<file path="config.mk">
export PLATFORM = ihp-sg13g2
export DESIGN_NAME = alu_exec_unit
export DESIGN_NICKNAME = d
export VERILOG_FILES = /design/src/rtl/alu_exec_pkg.sv /design/src/rtl/mul_shift_add16.sv /design/src/rtl/alu_exec_unit.sv
export SDC_FILE = /design/constraint.sdc
export NUM_CORES = 1
export LEC_CHECK = 0
export CAP_MARGIN = 20
export CORE_AREA = 30 30 161 228
export CTS_CLUSTER_SIZE = 6
export DETAILED_ROUTE_END_ITERATION = 7
export DIE_AREA = 0 0 191 258
export DONT_BUFFER_PORTS = 1
export HOLD_SLACK_MARGIN = 0.15
export PLACE_DENSITY = 0.63
export RECOVER_POWER = 25
export SYNTH_ARGS = -nofsm -noshare
export SYNTH_HDL_FRONTEND = slang
export SYNTH_HIERARCHICAL = 1
export SYNTH_SLANG_ARGS = --single-unit
export TNS_END_PERCENT = 100
</file>
<file path="constraint.sdc">
create_clock -name clk -period 5.7 [get_ports clk]
set_clock_uncertainty 0.2 [all_clocks]
set_input_delay 0.285 -clock clk [delete_from_list [all_inputs] [get_ports clk]]
set_output_delay 0.285 -clock clk [all_outputs]
set_load 0.01 [all_outputs]
</file>
<file path="src/rtl/alu_exec_pkg.sv">
// Shared constants, opcode and FSM encodings for the execute/write-back stage.
// Build option: define ALU_EXEC_MUL_EN to make opcode 111 an iterative multiply.
package alu_exec_pkg;

  localparam int unsigned DATA_W   = 16;
  localparam int unsigned ADDR_W   = 3;
  localparam int unsigned MUL_ITER = DATA_W;

`ifdef ALU_EXEC_MUL_EN
  localparam bit MUL_EN = 1'b1;
`else
  localparam bit MUL_EN = 1'b0;
`endif

  typedef enum logic [2:0] {
    OpAdd = 3'b000,
    OpSub = 3'b001,
    OpAnd = 3'b010,
    OpOr  = 3'b011,
    OpXor = 3'b100,
    OpNot = 3'b101,
    OpShl = 3'b110,
    OpMul = 3'b111
  } op_e;

  typedef enum logic [1:0] {
    StIdle = 2'b00,
    StRead = 2'b01,
    StExec = 2'b10,
    StWb   = 2'b11
  } state_e;

  // MUL is the only opcode that depends on the build option.
  function automatic logic op_supported(op_e op);
    return (op != OpMul) || MUL_EN;
  endfunction

endpackage

</file>
<file path="src/rtl/mul_shift_add16.sv">
// 16x16 -> 32 iterative shift-add multiplier, one partial product per cycle.
// Only instantiated when ALU_EXEC_MUL_EN is defined.
// o_done is asserted during the last iteration cycle and o_product then shows
// the final sum combinationally, so the caller can capture it on that edge.
module mul_shift_add16
  import alu_exec_pkg::*;
(
  input  logic                  i_clk,
  input  logic                  i_rst_n,
  input  logic                  i_start,
  input  logic [DATA_W-1:0]     i_a,
  input  logic [DATA_W-1:0]     i_b,
  output logic                  o_done,
  output logic [2*DATA_W-1:0]   o_product
);

  localparam int unsigned CntW = $clog2(MUL_ITER);

  logic                r_busy;
  logic [CntW-1:0]     r_cnt;
  logic [2*DATA_W-1:0] r_mcand;
  logic [DATA_W-1:0]   r_mplier;
  logic [2*DATA_W-1:0] r_acc;

  logic [2*DATA_W-1:0] w_acc_next;
  logic                w_last;

  // Accumulate the shifted multiplicand when the current multiplier bit is set.
  always_comb begin
    w_acc_next = r_acc + (r_mplier[0] ? r_mcand : '0);
    w_last     = (r_cnt == CntW'(MUL_ITER - 1));
  end

  // Iteration state: load on start, then shift once per cycle until the last bit.
  always_ff @(posedge i_clk or negedge i_rst_n) begin
    if (!i_rst_n) begin
      r_busy   <= 1'b0;
      r_cnt    <= '0;
      r_mcand  <= '0;
      r_mplier <= '0;
      r_acc    <= '0;
    end else if (i_start) begin
      r_busy   <= 1'b1;
      r_cnt    <= '0;
      r_mcand  <= {{DATA_W{1'b0}}, i_a};
      r_mplier <= i_b;
      r_acc    <= '0;
    end else if (r_busy) begin
      r_acc    <= w_acc_next;
      r_mcand  <= r_mcand << 1;
      r_mplier <= r_mplier >> 1;
      r_cnt    <= r_cnt + 1'b1;
      if (w_last) begin
        r_busy <= 1'b0;
      end
    end
  end

  assign o_done    = r_busy && w_last;
  assign o_product = w_acc_next;

endmodule

</file>
<file path="src/rtl/alu_exec_unit.sv">
// Single-issue execute/write-back stage for a 16-bit, 8-entry register file.
// Sequence per op: READ (drive read addresses), EXEC (compute), WB (one-cycle
// write pulse). A new op can be accepted during WB; its READ then follows the
// write edge, so it observes the freshly written value without forwarding.
// Build option: ALU_EXEC_MUL_EN enables opcode 111 (16-cycle MUL); otherwise
// opcode 111 raises op_err after EXEC with no write-back.
module alu_exec_unit #(
  parameter int unsigned DATA_W = alu_exec_pkg::DATA_W,
  parameter int unsigned ADDR_W = alu_exec_pkg::ADDR_W
) (
  input  logic              clk,
  input  logic              reset,
  input  logic              op_valid,
  output logic              op_ready,
  input  logic [2:0]        op_code,
  input  logic [ADDR_W-1:0] op_ra,
  input  logic [ADDR_W-1:0] op_rb,
  input  logic [ADDR_W-1:0] op_rd,
  output logic [ADDR_W-1:0] rd_addr_a,
  output logic [ADDR_W-1:0] rd_addr_b,
  input  logic [DATA_W-1:0] d_out_a,
  input  logic [DATA_W-1:0] d_out_b,
  output logic              wr,
  output logic [ADDR_W-1:0] wr_addr,
  output logic [DATA_W-1:0] d_in,
  output logic              flag_z,
  output logic              flag_c,
  output logic              op_err
);
  import alu_exec_pkg::*;

  state_e              r_state;
  state_e              w_state_next;

  op_e                 r_op_code;
  logic [ADDR_W-1:0]   r_rd;
  logic [ADDR_W-1:0]   r_addr_a;
  logic [ADDR_W-1:0]   r_addr_b;
  logic [DATA_W-1:0]   r_op_a;
  logic [DATA_W-1:0]   r_op_b;
  logic [ADDR_W-1:0]   r_wr_addr;
  logic [DATA_W-1:0]   r_d_in;
  logic                r_flag_z;
  logic                r_flag_c;
  logic                r_op_err;

  logic                w_accept;
  logic                w_unsupported;
  logic                w_exec_done;
  logic                w_wb_load;
  logic [DATA_W:0]     w_sum;
  logic [DATA_W-1:0]   w_result;
  logic                w_carry;

  assign w_accept      = op_valid && op_ready;
  assign w_unsupported = !op_supported(r_op_code);

`ifdef ALU_EXEC_MUL_EN
  logic                w_mul_start;
  logic                w_mul_done;
  logic [2*DATA_W-1:0] w_mul_product;

  // Operands go straight from the register file so the multiply starts on the
  // same edge the ALU operands are captured.
  assign w_mul_start = (r_state == StRead) && (r_op_code == OpMul);

  mul_shift_add16 u_mul (
    .i_clk     (clk),
    .i_rst_n   (reset),
    .i_start   (w_mul_start),
    .i_a       (d_out_a),
    .i_b       (d_out_b),
    .o_done    (w_mul_done),
    .o_product (w_mul_product)
  );

  assign w_exec_done = (r_op_code == OpMul) ? w_mul_done : 1'b1;
`else
  assign w_exec_done = 1'b1;
`endif

  assign w_wb_load = (r_state == StExec) && w_exec_done && !w_unsupported;

  // FSM state register.
  always_ff @(posedge clk or negedge reset) begin
    if (!reset) begin
      r_state <= StIdle;
    end else begin
      r_state <= w_state_next;
    end
  end

  // FSM next-state logic.
  always_comb begin
    w_state_next = r_state;
    unique case (r_state)
      StIdle: if (w_accept) w_state_next = StRead;
      StRead: w_state_next = StExec;
      StExec: begin
        if (w_unsupported) begin
          w_state_next = StIdle;
        end else if (w_exec_done) begin
          w_state_next = StWb;
        end
      end
      StWb:   w_state_next = w_accept ? StRead : StIdle;
      default: w_state_next = StIdle;
    endcase
  end

  // FSM outputs: handshake and write strobe follow the state directly, so an
  // asynchronous reset kills a pending write immediately.
  always_comb begin
    op_ready = (r_state == StIdle) || (r_state == StWb);
    wr       = (r_state == StWb);
  end

  // ALU: result and carry for the latched opcode and captured operands.
  always_comb begin
    w_sum    = '0;
    w_result = '0;
    w_carry  = 1'b0;
    unique case (r_op_code)
      OpAdd: begin
        w_sum    = {1'b0, r_op_a} + {1'b0, r_op_b};
        w_result = w_sum[DATA_W-1:0];
        w_carry  = w_sum[DATA_W];
      end
      OpSub: begin
        w_result = r_op_a - r_op_b;
        w_carry  = (r_op_a < r_op_b);
      end
      OpAnd: w_result = r_op_a & r_op_b;
      OpOr:  w_result = r_op_a | r_op_b;
      OpXor: w_result = r_op_a ^ r_op_b;
      OpNot: w_result = ~r_op_a;
      OpShl: begin
        w_result = {r_op_a[DATA_W-2:0], 1'b0};
        w_carry  = r_op_a[DATA_W-1];
      end
      OpMul: begin
`ifdef ALU_EXEC_MUL_EN
        w_result = w_mul_product[DATA_W-1:0];
        w_carry  = |w_mul_product[2*DATA_W-1:DATA_W];
`endif
      end
      default: ;
    endcase
  end

  // Datapath registers: request latch, operand capture, write-back and flags.
  always_ff @(posedge clk or negedge reset) begin
    if (!reset) begin
      r_op_code <= OpAdd;
      r_rd      <= '0;
      r_addr_a  <= '0;
      r_addr_b  <= '0;
      r_op_a    <= '0;
      r_op_b    <= '0;
      r_wr_addr <= '0;
      r_d_in    <= '0;
      r_flag_z  <= 1'b0;
      r_flag_c  <= 1'b0;
      r_op_err  <= 1'b0;
    end else begin
      if (w_accept) begin
        r_op_code <= op_e'(op_code);
        r_rd      <= op_rd;
        r_addr_a  <= op_ra;
        r_addr_b  <= op_rb;
      end
      if (r_state == StRead) begin
        r_op_a <= d_out_a;
        r_op_b <= d_out_b;
      end
      if (w_wb_load) begin
        r_wr_addr <= r_rd;
        r_d_in    <= w_result;
        r_flag_z  <= (w_result == '0);
        r_flag_c  <= w_carry;
      end
      r_op_err <= (r_state == StExec) && w_unsupported;
    end
  end

  assign rd_addr_a = r_addr_a;
  assign rd_addr_b = r_addr_b;
  assign wr_addr   = r_wr_addr;
  assign d_in      = r_d_in;
  assign flag_z    = r_flag_z;
  assign flag_c    = r_flag_c;
  assign op_err    = r_op_err;

endmodule

</file>
==> flow_summary_export.csv, run 1 <==
group,metric,value,unit
clocking,clock-sinks,68,
clocking,cts_buffer_depth,2,
place,place_ws,2.91,ns
clocking,cts_root_buffer,"buf_8",
yosys,synth-main-ff-cell,"dfrbpq_1",
clocking,cts_buffers,17,
grt,grtUsagemetal4,0.474,%
timing,tightest_slew,0.373,ns
grt,gr-total-overflow,0,
timing,finalCriticalPeriod,2.86,ns
grt,first_global_vias,5260,
yosys,yosysTopAreaCell,"dfrbpq_1",
timing,rsz0062_at_grt,"no",
clocking,htreeDepth,4,
timing,setup_viol,0,
yosys,synth_top_area_share,33.3,%
cells_and_area,finalInstanceArea,11600,um2
routing,vias,5647,
place,io_buffers,0,
setup_path,critPathSlowestCell,"a221oi_1",
floorplan,core-area,25700,um2
floorplan,fp.dieH,258,um
setup_path,path_cells,"buf_1 > nor2b_1 > nor3_1 > or4_1 > nand4_1 > nand3_1 > a221oi_1 > o21ai_1 > a21oi_2 > mux2_1 > a221oi_1 > nand4_1 > o21ai_1",
clocking,postCtsSetupRepairBufs,0,
cells_and_area,final_nets,857,
yosys,synth_comb_area_leader,"simple AND/OR/NAND/NOR gates",
yosys,ys_top_cells_by_area,"dfrbpq_1 33%, o21ai_1 9.1%, mux2_1 6.7%",
floorplan,dieArea,49300,um2
place,placed_area,9570,um2
routing,drtIter0Drc,411,
timing,maxSlewHeadroom,85.1,%
floorplan,die_w,191,um
setup_path,cp-end-kind,"register",
status,violations,"max-fanout violations",
yosys,ys_types,39,
cells_and_area,area_growth,16.1,%
timing,setup_ws,2.84,ns
place,hpwlAfterDp,18.1,mm
yosys,syn-num-nets,761,
timing,hold_viol_final,0,
min_path,hp-class,"reg2reg",
run,drv_cap,0,
floorplan,pin_count,77,
yosys,netlist_area,10000,um2
yosys,synthMuxAreaShare,6.91,%
cells_and_area,final_layout_size_suffix_gt1_share,4.51,%
timing,max_clock_freq,0.350,GHz
setup_path,path_class,"reg2reg",
yosys,synth-compound-area-share,20.0,%
grt,grt.total_usage,6.45,%
grt,grt_antenna_before_repair,0,
routing,drc_errors,0,
routing,final_antenna_net_count,0,
yosys,synth_xor_area_share,3.63,%
routing,drt_wl_total,24.1,mm
floorplan,tap_cells,0,
yosys,syn_avg_cell_area,14.0,um2
timing,drv_fanout,1,
grt,grt_max_degree,69,
yosys,yosysMostFrequentCell,"o21ai_1",
floorplan,initial_core_util,39.0,%
grt,grt_pass1_wl,36.1,mm
grt,top_usage_layer,"Metal2",
clocking,clkTransAtPathRegs,0.03,ns
routing,wl_per_cell,29.4,um
grt,use_metal3,8.73,%
setup_path,cp_slowest_stage_delay,0.34,ns
yosys,ys_warn_count,3,
clocking,cts_tree,"built",
setup_path,worstPathMaxFanout,8,
floorplan,rows,52,
routing,first_pass_iters,4,
yosys,synthCells,714,
timing,min_period_over_period,50.1,%
clocking,clk_latency,0.30,ns
setup_path,arrival,2.82,ns
yosys,synth_commonest_cells,"100 x o21ai_1, 88 x nand2_1, 68 x dfrbpq_1",
setup_path,crit_required,5.67,ns
cells_and_area,n_antenna_cell,0,
place,gp_congestion,0.553,
yosys,synth_seq_cells,68,
setup_path,startpoint_type,"register",
timing,setup-tns-final,0,ns
yosys,synth-simple-area-share,25.5,%
routing,post_drt_via_cell_ratio,6.89,
timing,drv_slew,0,
grt,gr-usage-metal2,17.7,%
yosys,yosysSeqAreaShare,33.3,%
status,outcome,"complete, but fails checks",
cells_and_area,fin_util,45.3,%
placed cells by master, fill, tap and decap left out, types with 3 or more instances in the layout:
master         instances
a21oi_2                3
buf_1                 75
or2_2                  6
mux2_1                37
dfrbpq_1              68
nand4_1                7
nand2b_1              19
nor2_1                63
dlygate4sd3_1         70
xnor2_1               17
inv_1                 36
and3_1                 4
nor3_1                20
or3_1                  8
nand3_1               10
o21ai_1              100
a21o_1                11
and4_1                 4
a21oi_1               50
buf_16                16
xor2_1                 8
nor4_1                12
a22oi_1               10
and2_1                12
nand2_1               88
nand3b_1               6
a221oi_1              24
nor2b_1               13
or2_1                  8
or4_1                  3
worst max-delay path, delay by kind of cell, from the launching register on:
family          cells  cell delay (ns)
flops               1             0.26
compound gates      5             0.96
mux                 1             0.20
simple gates        6             0.94
buf+inv             1             0.18
layer usage:
| layer | vias to the layer above | wire length, um |
|---|---|---|
| Metal2 | 2604 | 12500 |
| Metal4 | 0 | 2000 |
| Metal1 | 2741 | - |
| Metal3 | 302 | 9580 |
| Metal5 | - | 0 |
state kept, by name (all words and copies together) (netlist names), 3 cells and up:
register   cells
r_op_a        16
rd_addr_b      3
wr_addr        3
r_op_code      3
d_in          16
r_rd           3
rd_addr_a      3
r_op_b        16
path summary, 6_finish.rpt:
kind                       depth (start not counted)  slack, ns      endpoint      start
max in group asynchronous                          4       4.21    r_op_a[14]      reset
max reg2reg                                       13       2.84        flag_z  r_op_a[2]
min                                                2       0.15     r_op_b[1]  r_op_b[1]
min in group asynchronous                          3       0.71  rd_addr_b[0]      reset
max                                               13       2.84        flag_z  r_op_a[2]
min reg2reg                                        2       0.15     r_op_b[1]  r_op_b[1]
per-stage QoR:
stage | std cells | hold WS [ns]
2_1_floorplan | 714 | 0.0561
3_3_place_gp | 709 | 0.0706
3_5_place_dp | 709 | 0.0773
4_1_cts | 808 | 0.155
5_1_grt | 820 | 0.165
6_report | 820 | 0.146
cell families after synthesis:
kind of cell	after synthesis
flip-flops	68
AO/OA/AOI/OAI	198
buffers and inverters	95
AND/OR/NAND/NOR	290
XOR/XNOR	25
multiplexers	38
final cells by class:
| class | count | area (um2) |
|---|---|---|
| fill | 1576 | 14000 |
| clock inverter | 12 | 65.3 |
| timing repair buffer | 145 | 1690 |
| sequential | 68 | 3330 |
| clock buffer | 17 | 749 |
| multi-input combinational | 551 | 5610 |
| inverter | 27 | 178 |
repair_timing:
item                                   CTS  global route
hold buffers                            70             0
resized for setup                        0             0
endpoints found under the hold margin  127             0
Power of run 1 is left out: the tool's default activity adds up to more than one toggle a clock period on the data nets, which glitch-free logic cannot reach.
==> run 2, diff against run 1 <==
- PLACE_DENSITY: 0.63 -> 0.65
- clock period: 5.7 -> 2.5 ns (I/O delays scaled with it)
==> flow_summary_export.csv, run 2 (synthesis gave the netlist of run 1 again) <==
group,metric,value,unit
place,io_buffers,0,
clocking,clock-sinks,68,
timing,min_period_over_period,97.9,%
setup_path,path_class,"reg2reg",
cells_and_area,multi_input_area,5710,um2
setup_path,reg2reg_depth,14,
routing,final_antenna_net_count,0,
status,outcome,"complete, but fails checks",
routing,first_pass_iters,4,
grt,grt_pass1_wl,37.3,mm
grt,grt_antenna_before_repair,0,
cells_and_area,final_layout_size_suffix_gt1_share,8.61,%
clocking,clkTransAtPathRegs,0.03,ns
setup_path,startpoint_type,"register",
routing,wl_per_cell,27.8,um
grt,grt.total_usage,6.69,%
setup_path,crit_top_cell,"a221oi_1",
timing,hold_viol_final,0,
cells_and_area,regArea,3340,um2
floorplan,initial_core_util,39.0,%
setup_path,critPathSlowestCell,"nor4_2",
setup_path,r2r-start,"r_op_b[0]",
cells_and_area,layout_commonest_cell,"buf_1",
cells_and_area,final_cell_mix,"127 x buf_1, 103 x dlygate4sd3_1, 100 x o21ai_1",
floorplan,tap_cells,0,
cells_and_area,area_growth,28.9,%
setup_path,worstPathMaxFanout,5,
routing,post_drt_via_cell_ratio,6.42,
timing,drv_fanout,1,
setup_path,cp_slowest_stage_delay,0.25,ns
setup_path,crit_start,"r_op_b[0]",
routing,drtIter0Drc,368,
clocking,cts_tree,"built",
cells_and_area,final_nets,966,
min_path,hp-class,"reg2reg",
cells_and_area,fin_util,50.3,%
timing,setup_viol,0,
grt,first_global_vias,5460,
setup_path,cp-end-kind,"register",
floorplan,dieArea,49300,um2
run,drv_cap,0,
timing,rsz0062_at_grt,"yes",
setup_path,rrSetupSlack,0.05,ns
setup_path,arrival,2.41,ns
floorplan,rows,52,
setup_path,endpoint,"flag_z",
floorplan,die_w,191,um
setup_path,path_cells,"nand3_1 > a221oi_1 > buf_1 > or3_1 > a221oi_1 > nor4_2 > nor4_2 > buf_2 > nor3_2 > nor3_1 > or3_1 > a221oi_1 > nand4_1 > o21ai_1",
timing,max_clock_freq,0.408,GHz
routing,drc_errors,0,
floorplan,fp.dieH,258,um
cells_and_area,n_antenna_cell,0,
routing,vias,5968,
floorplan,core-area,25700,um2
clocking,cts_root_buffer,"buf_8",
place,hpwlAfterDp,18.5,mm
setup_path,crit_required,2.46,ns
timing,finalCriticalPeriod,2.45,ns
timing,maxSlewHeadroom,86.1,%
clocking,cts_buffers,17,
grt,grt_max_degree,69,
routing,drt_wl_total,25.8,mm
cells_and_area,fill_cells,1530,
setup_path,r2r_end,"flag_z",
cells_and_area,stdcell_count,929,
floorplan,pin_count,77,
clocking,clk_latency,0.30,ns
clocking,cts_buffer_depth,2,
status,violations,"max-fanout violations",
place,gp_congestion,0.537,
clocking,htreeDepth,4,
timing,drv_slew,0,
place,placed_cells,760,
grt,gr-total-overflow,0,
timing,tightest_slew,0.348,ns
==> run 2: metal layers <==
metal	global-route usage (%)	wire (um)	share of wire [%]
Metal2	18.9	14500	56
Metal3	8.60	9570	37
Metal4	0.556	1790	6.9
Metal5	0	0	0
==> run 2: worst min-delay path by stage <==
stage	end	start	cells past startpoint	slack (ns)
floorplan	d_in[0]	reset	0	0.02
global placement	r_op_a[14]	d_out_a[14]	2	0.02
detailed placement	r_op_a[6]	d_out_a[6]	2	0.03
CTS	flag_c	flag_c	2	0.15
global route	r_op_b[0]	d_out_b[0]	2	0.17
finish	d_in[15]	d_in[15]	2	0.15
==> run 2: worst max-delay path: cells and delay by family, from the launching register on <==
kind,cells,cell delay [ns]
AO/OA/AOI/OAI,4,0.62
AND/OR/NAND/NOR,8,1.07
flip-flops,1,0.20
buffers and inverters,2,0.23
==> run 2: final cells by class <==
type,instances,area share (%)
multi-input cells,551,44.2
clock inverters,12,0.506
clock buffers,17,5.81
flip-flops and latches,68,25.9
repair buffers,254,22.2
inverters,27,1.38
==> run 2: metrics by stage <==
| stage | TNS, ns | hold WS [ns] | area [um2] | setup WS [ns] |
|---|---|---|---|---|
| 6_report | 0 | 0.149 | 12900 | 0.0519 |
| 5_1_grt | -0.406 | 0.167 | 12900 | -0.121 |
| 4_1_cts | 0 | 0.152 | 12500 | 0.0119 |
| 3_5_place_dp | 0 | 0.0253 | 9980 | 0.0112 |
| 3_3_place_gp | 0 | 0.0226 | 9980 | 0.0426 |
| 2_1_floorplan | 0 | 0.0206 | 10000 | 0.190 |
==> run 2: repair_timing <==
item                                    CTS  global route
endpoints found under the setup margin    1             6
gates resized for setup                   2            26
cloned                                    0             0
setup buffers                             2            23
hold buffers                            103             0
pin swaps                                 4            32
hold endpoints to repair                125             0
Power of run 2 is left out for the same reason.
==> run 3, diff against run 2 <==
- CORE_AREA: 30 30 161 228 -> 30 30 153 217
- CTS_BUF_LIST: unset -> sg13g2_buf_2 sg13g2_buf_4 sg13g2_buf_8
- DIE_AREA: 0 0 191 258 -> 0 0 183 247
- PLACE_DENSITY: 0.65 -> 0.71
==> flow_summary_export.csv, run 3 (synthesis gave the netlist of run 1 again) <==
group,metric,value,unit
routing,vias,5919,
floorplan,core-area,22700,um2
timing,tightest_slew,0.299,ns
clocking,clock-sinks,68,
clocking,clk_latency,0.23,ns
routing,drc_errors,0,
cells_and_area,final_nets,910,
clocking,cts_root_buffer,"buf_8",
min_path,min_to,"d_in[15]",
cells_and_area,layout_commonest_cell,"buf_1",
place,gp_congestion,0.551,
setup_path,r2r-start,"r_op_a[0]",
setup_path,path_class,"reg2reg",
routing,wl_per_cell,27.5,um
floorplan,fp.dieH,247,um
cells_and_area,area_growth,18.0,%
grt,use_metal3,9.37,%
setup_path,r2r_end,"flag_z",
setup_path,arrival,2.43,ns
floorplan,rows,49,
place,hpwlAfterDp,17.9,mm
timing,drv_slew,0,
timing,min_period_over_period,101,%
grt,grt_max_degree,69,
min_path,hold_depth,2,
setup_path,cp-end-kind,"register",
grt,grtUsagemetal4,0.583,%
timing,setup_viol,1,
clocking,clkTransAtPathRegs,0.03,ns
setup_path,crit_required,2.40,ns
cells_and_area,final_cell_mix,"116 x buf_1, 100 x o21ai_1, 88 x nand2_1",
clocking,htreeDepth,4,
cells_and_area,n_antenna_cell,0,
floorplan,dieArea,45200,um2
setup_path,startpoint_type,"register",
status,outcome,"complete, but fails checks",
routing,final_antenna_net_count,0,
timing,maxSlewHeadroom,88.1,%
timing,finalCriticalPeriod,2.53,ns
grt,top_usage_layer,"Metal2",
run,drv_cap,0,
routing,post_drt_via_cell_ratio,6.78,
cells_and_area,stdcell_count,873,
clocking,cts_tree,"built",
grt,gr-usage-metal2,18.5,%
timing,max_clock_freq,0.396,GHz
setup_path,worstPathMaxFanout,5,
floorplan,tap_cells,0,
setup_path,reg2reg_depth,16,
timing,drv_fanout,1,
grt,gr-total-overflow,0,
setup_path,rrSetupSlack,-0.03,ns
routing,drt_wl_total,24.0,mm
clocking,cts_buffers,17,
floorplan,initial_core_util,44.2,%
cells_and_area,final_layout_size_suffix_gt1_share,7.10,%
timing,rsz0062_at_grt,"yes",
clocking,cts_buffer_depth,2,
status,violations,"max-fanout violations, negative setup slack",
timing,hold_viol_final,0,
routing,first_pass_iters,5,
grt,grt_antenna_before_repair,0,
place,io_buffers,0,
grt,first_global_vias,5423,
routing,drtIter0Drc,461,
min_path,hp-start,"d_in[15]",
place,placed_cells,742,
min_path,hp-class,"reg2reg",
floorplan,die_w,183,um
grt,grt_pass1_wl,36.1,mm
timing,setup_ws,-0.0282,ns
timing,setup-tns-final,-0.0282,ns
floorplan,pin_count,77,
grt,grt.total_usage,6.85,%
## run 3: critical path: stages (launching register included)
cell	delay, ns
dfrbpq_2	0.21
nand2b_2	0.11
buf_1	0.08
nor3_2	0.04
or4_1	0.25
buf_1	0.09
nand4_1	0.05
nand3_1	0.13
buf_1	0.10
a221oi_1	0.14
buf_2	0.13
o21ai_1	0.09
a21oi_2	0.11
mux2_1	0.19
a221oi_1	0.20
nand4_1	0.16
o21ai_1	0.11
## run 3: cell type report
| type | instances | area (um2) |
|---|---|---|
| flip-flops and latches | 68 | 3340 |
| repair buffers | 198 | 2140 |
| inverters | 27 | 178 |
| multi-input cells | 551 | 5690 |
| clock inverters | 12 | 65.3 |
| fillers | 1297 | 10900 |
| clock buffers | 17 | 401 |
## run 3: repair_timing
action	CTS	global route
hold endpoints to repair	129	5
hold buffers	69	5
setup buffers	0	22
gates resized for setup	4	17
pin swaps	0	27
setup endpoints to repair	1	5
## run 3: worst max-delay path by stage
stage,start,endpoint,slack [ns],cells after the start
after floorplan,r_op_b[0],flag_z,0.19,13
after global placement,r_op_a[1],flag_z,0.04,13
after detailed placement,r_op_a[2],flag_z,-0.05,13
after CTS,r_op_b[2],flag_z,0.02,12
after global routing,r_op_b[1],flag_z,-0.19,12
final,r_op_a[0],flag_z,-0.03,16
## run 3: layer usage
metal	wire, um	share of wire, %
Metal2	12500	52
Metal3	9380	39
Metal4	2140	8.9
Metal5	25	0.10
## run 3: through the flow
stage | setup WS [ns] | instance area [um2] | utilization [%] | hold slack [ns]
final | -0.0282 | 11800 | 52.1 | 0.147
after global routing | -0.194 | 11800 | 52.1 | 0.148
after CTS | 0.0159 | 11500 | 50.6 | 0.153
after detailed placement | -0.0513 | 9840 | 43.4 | 0.0271
after global placement | 0.0357 | 9840 | 43.4 | 0.0250
after floorplan | 0.190 | 10000 | - | 0.0206
Power of run 3 is left out for the same reason.
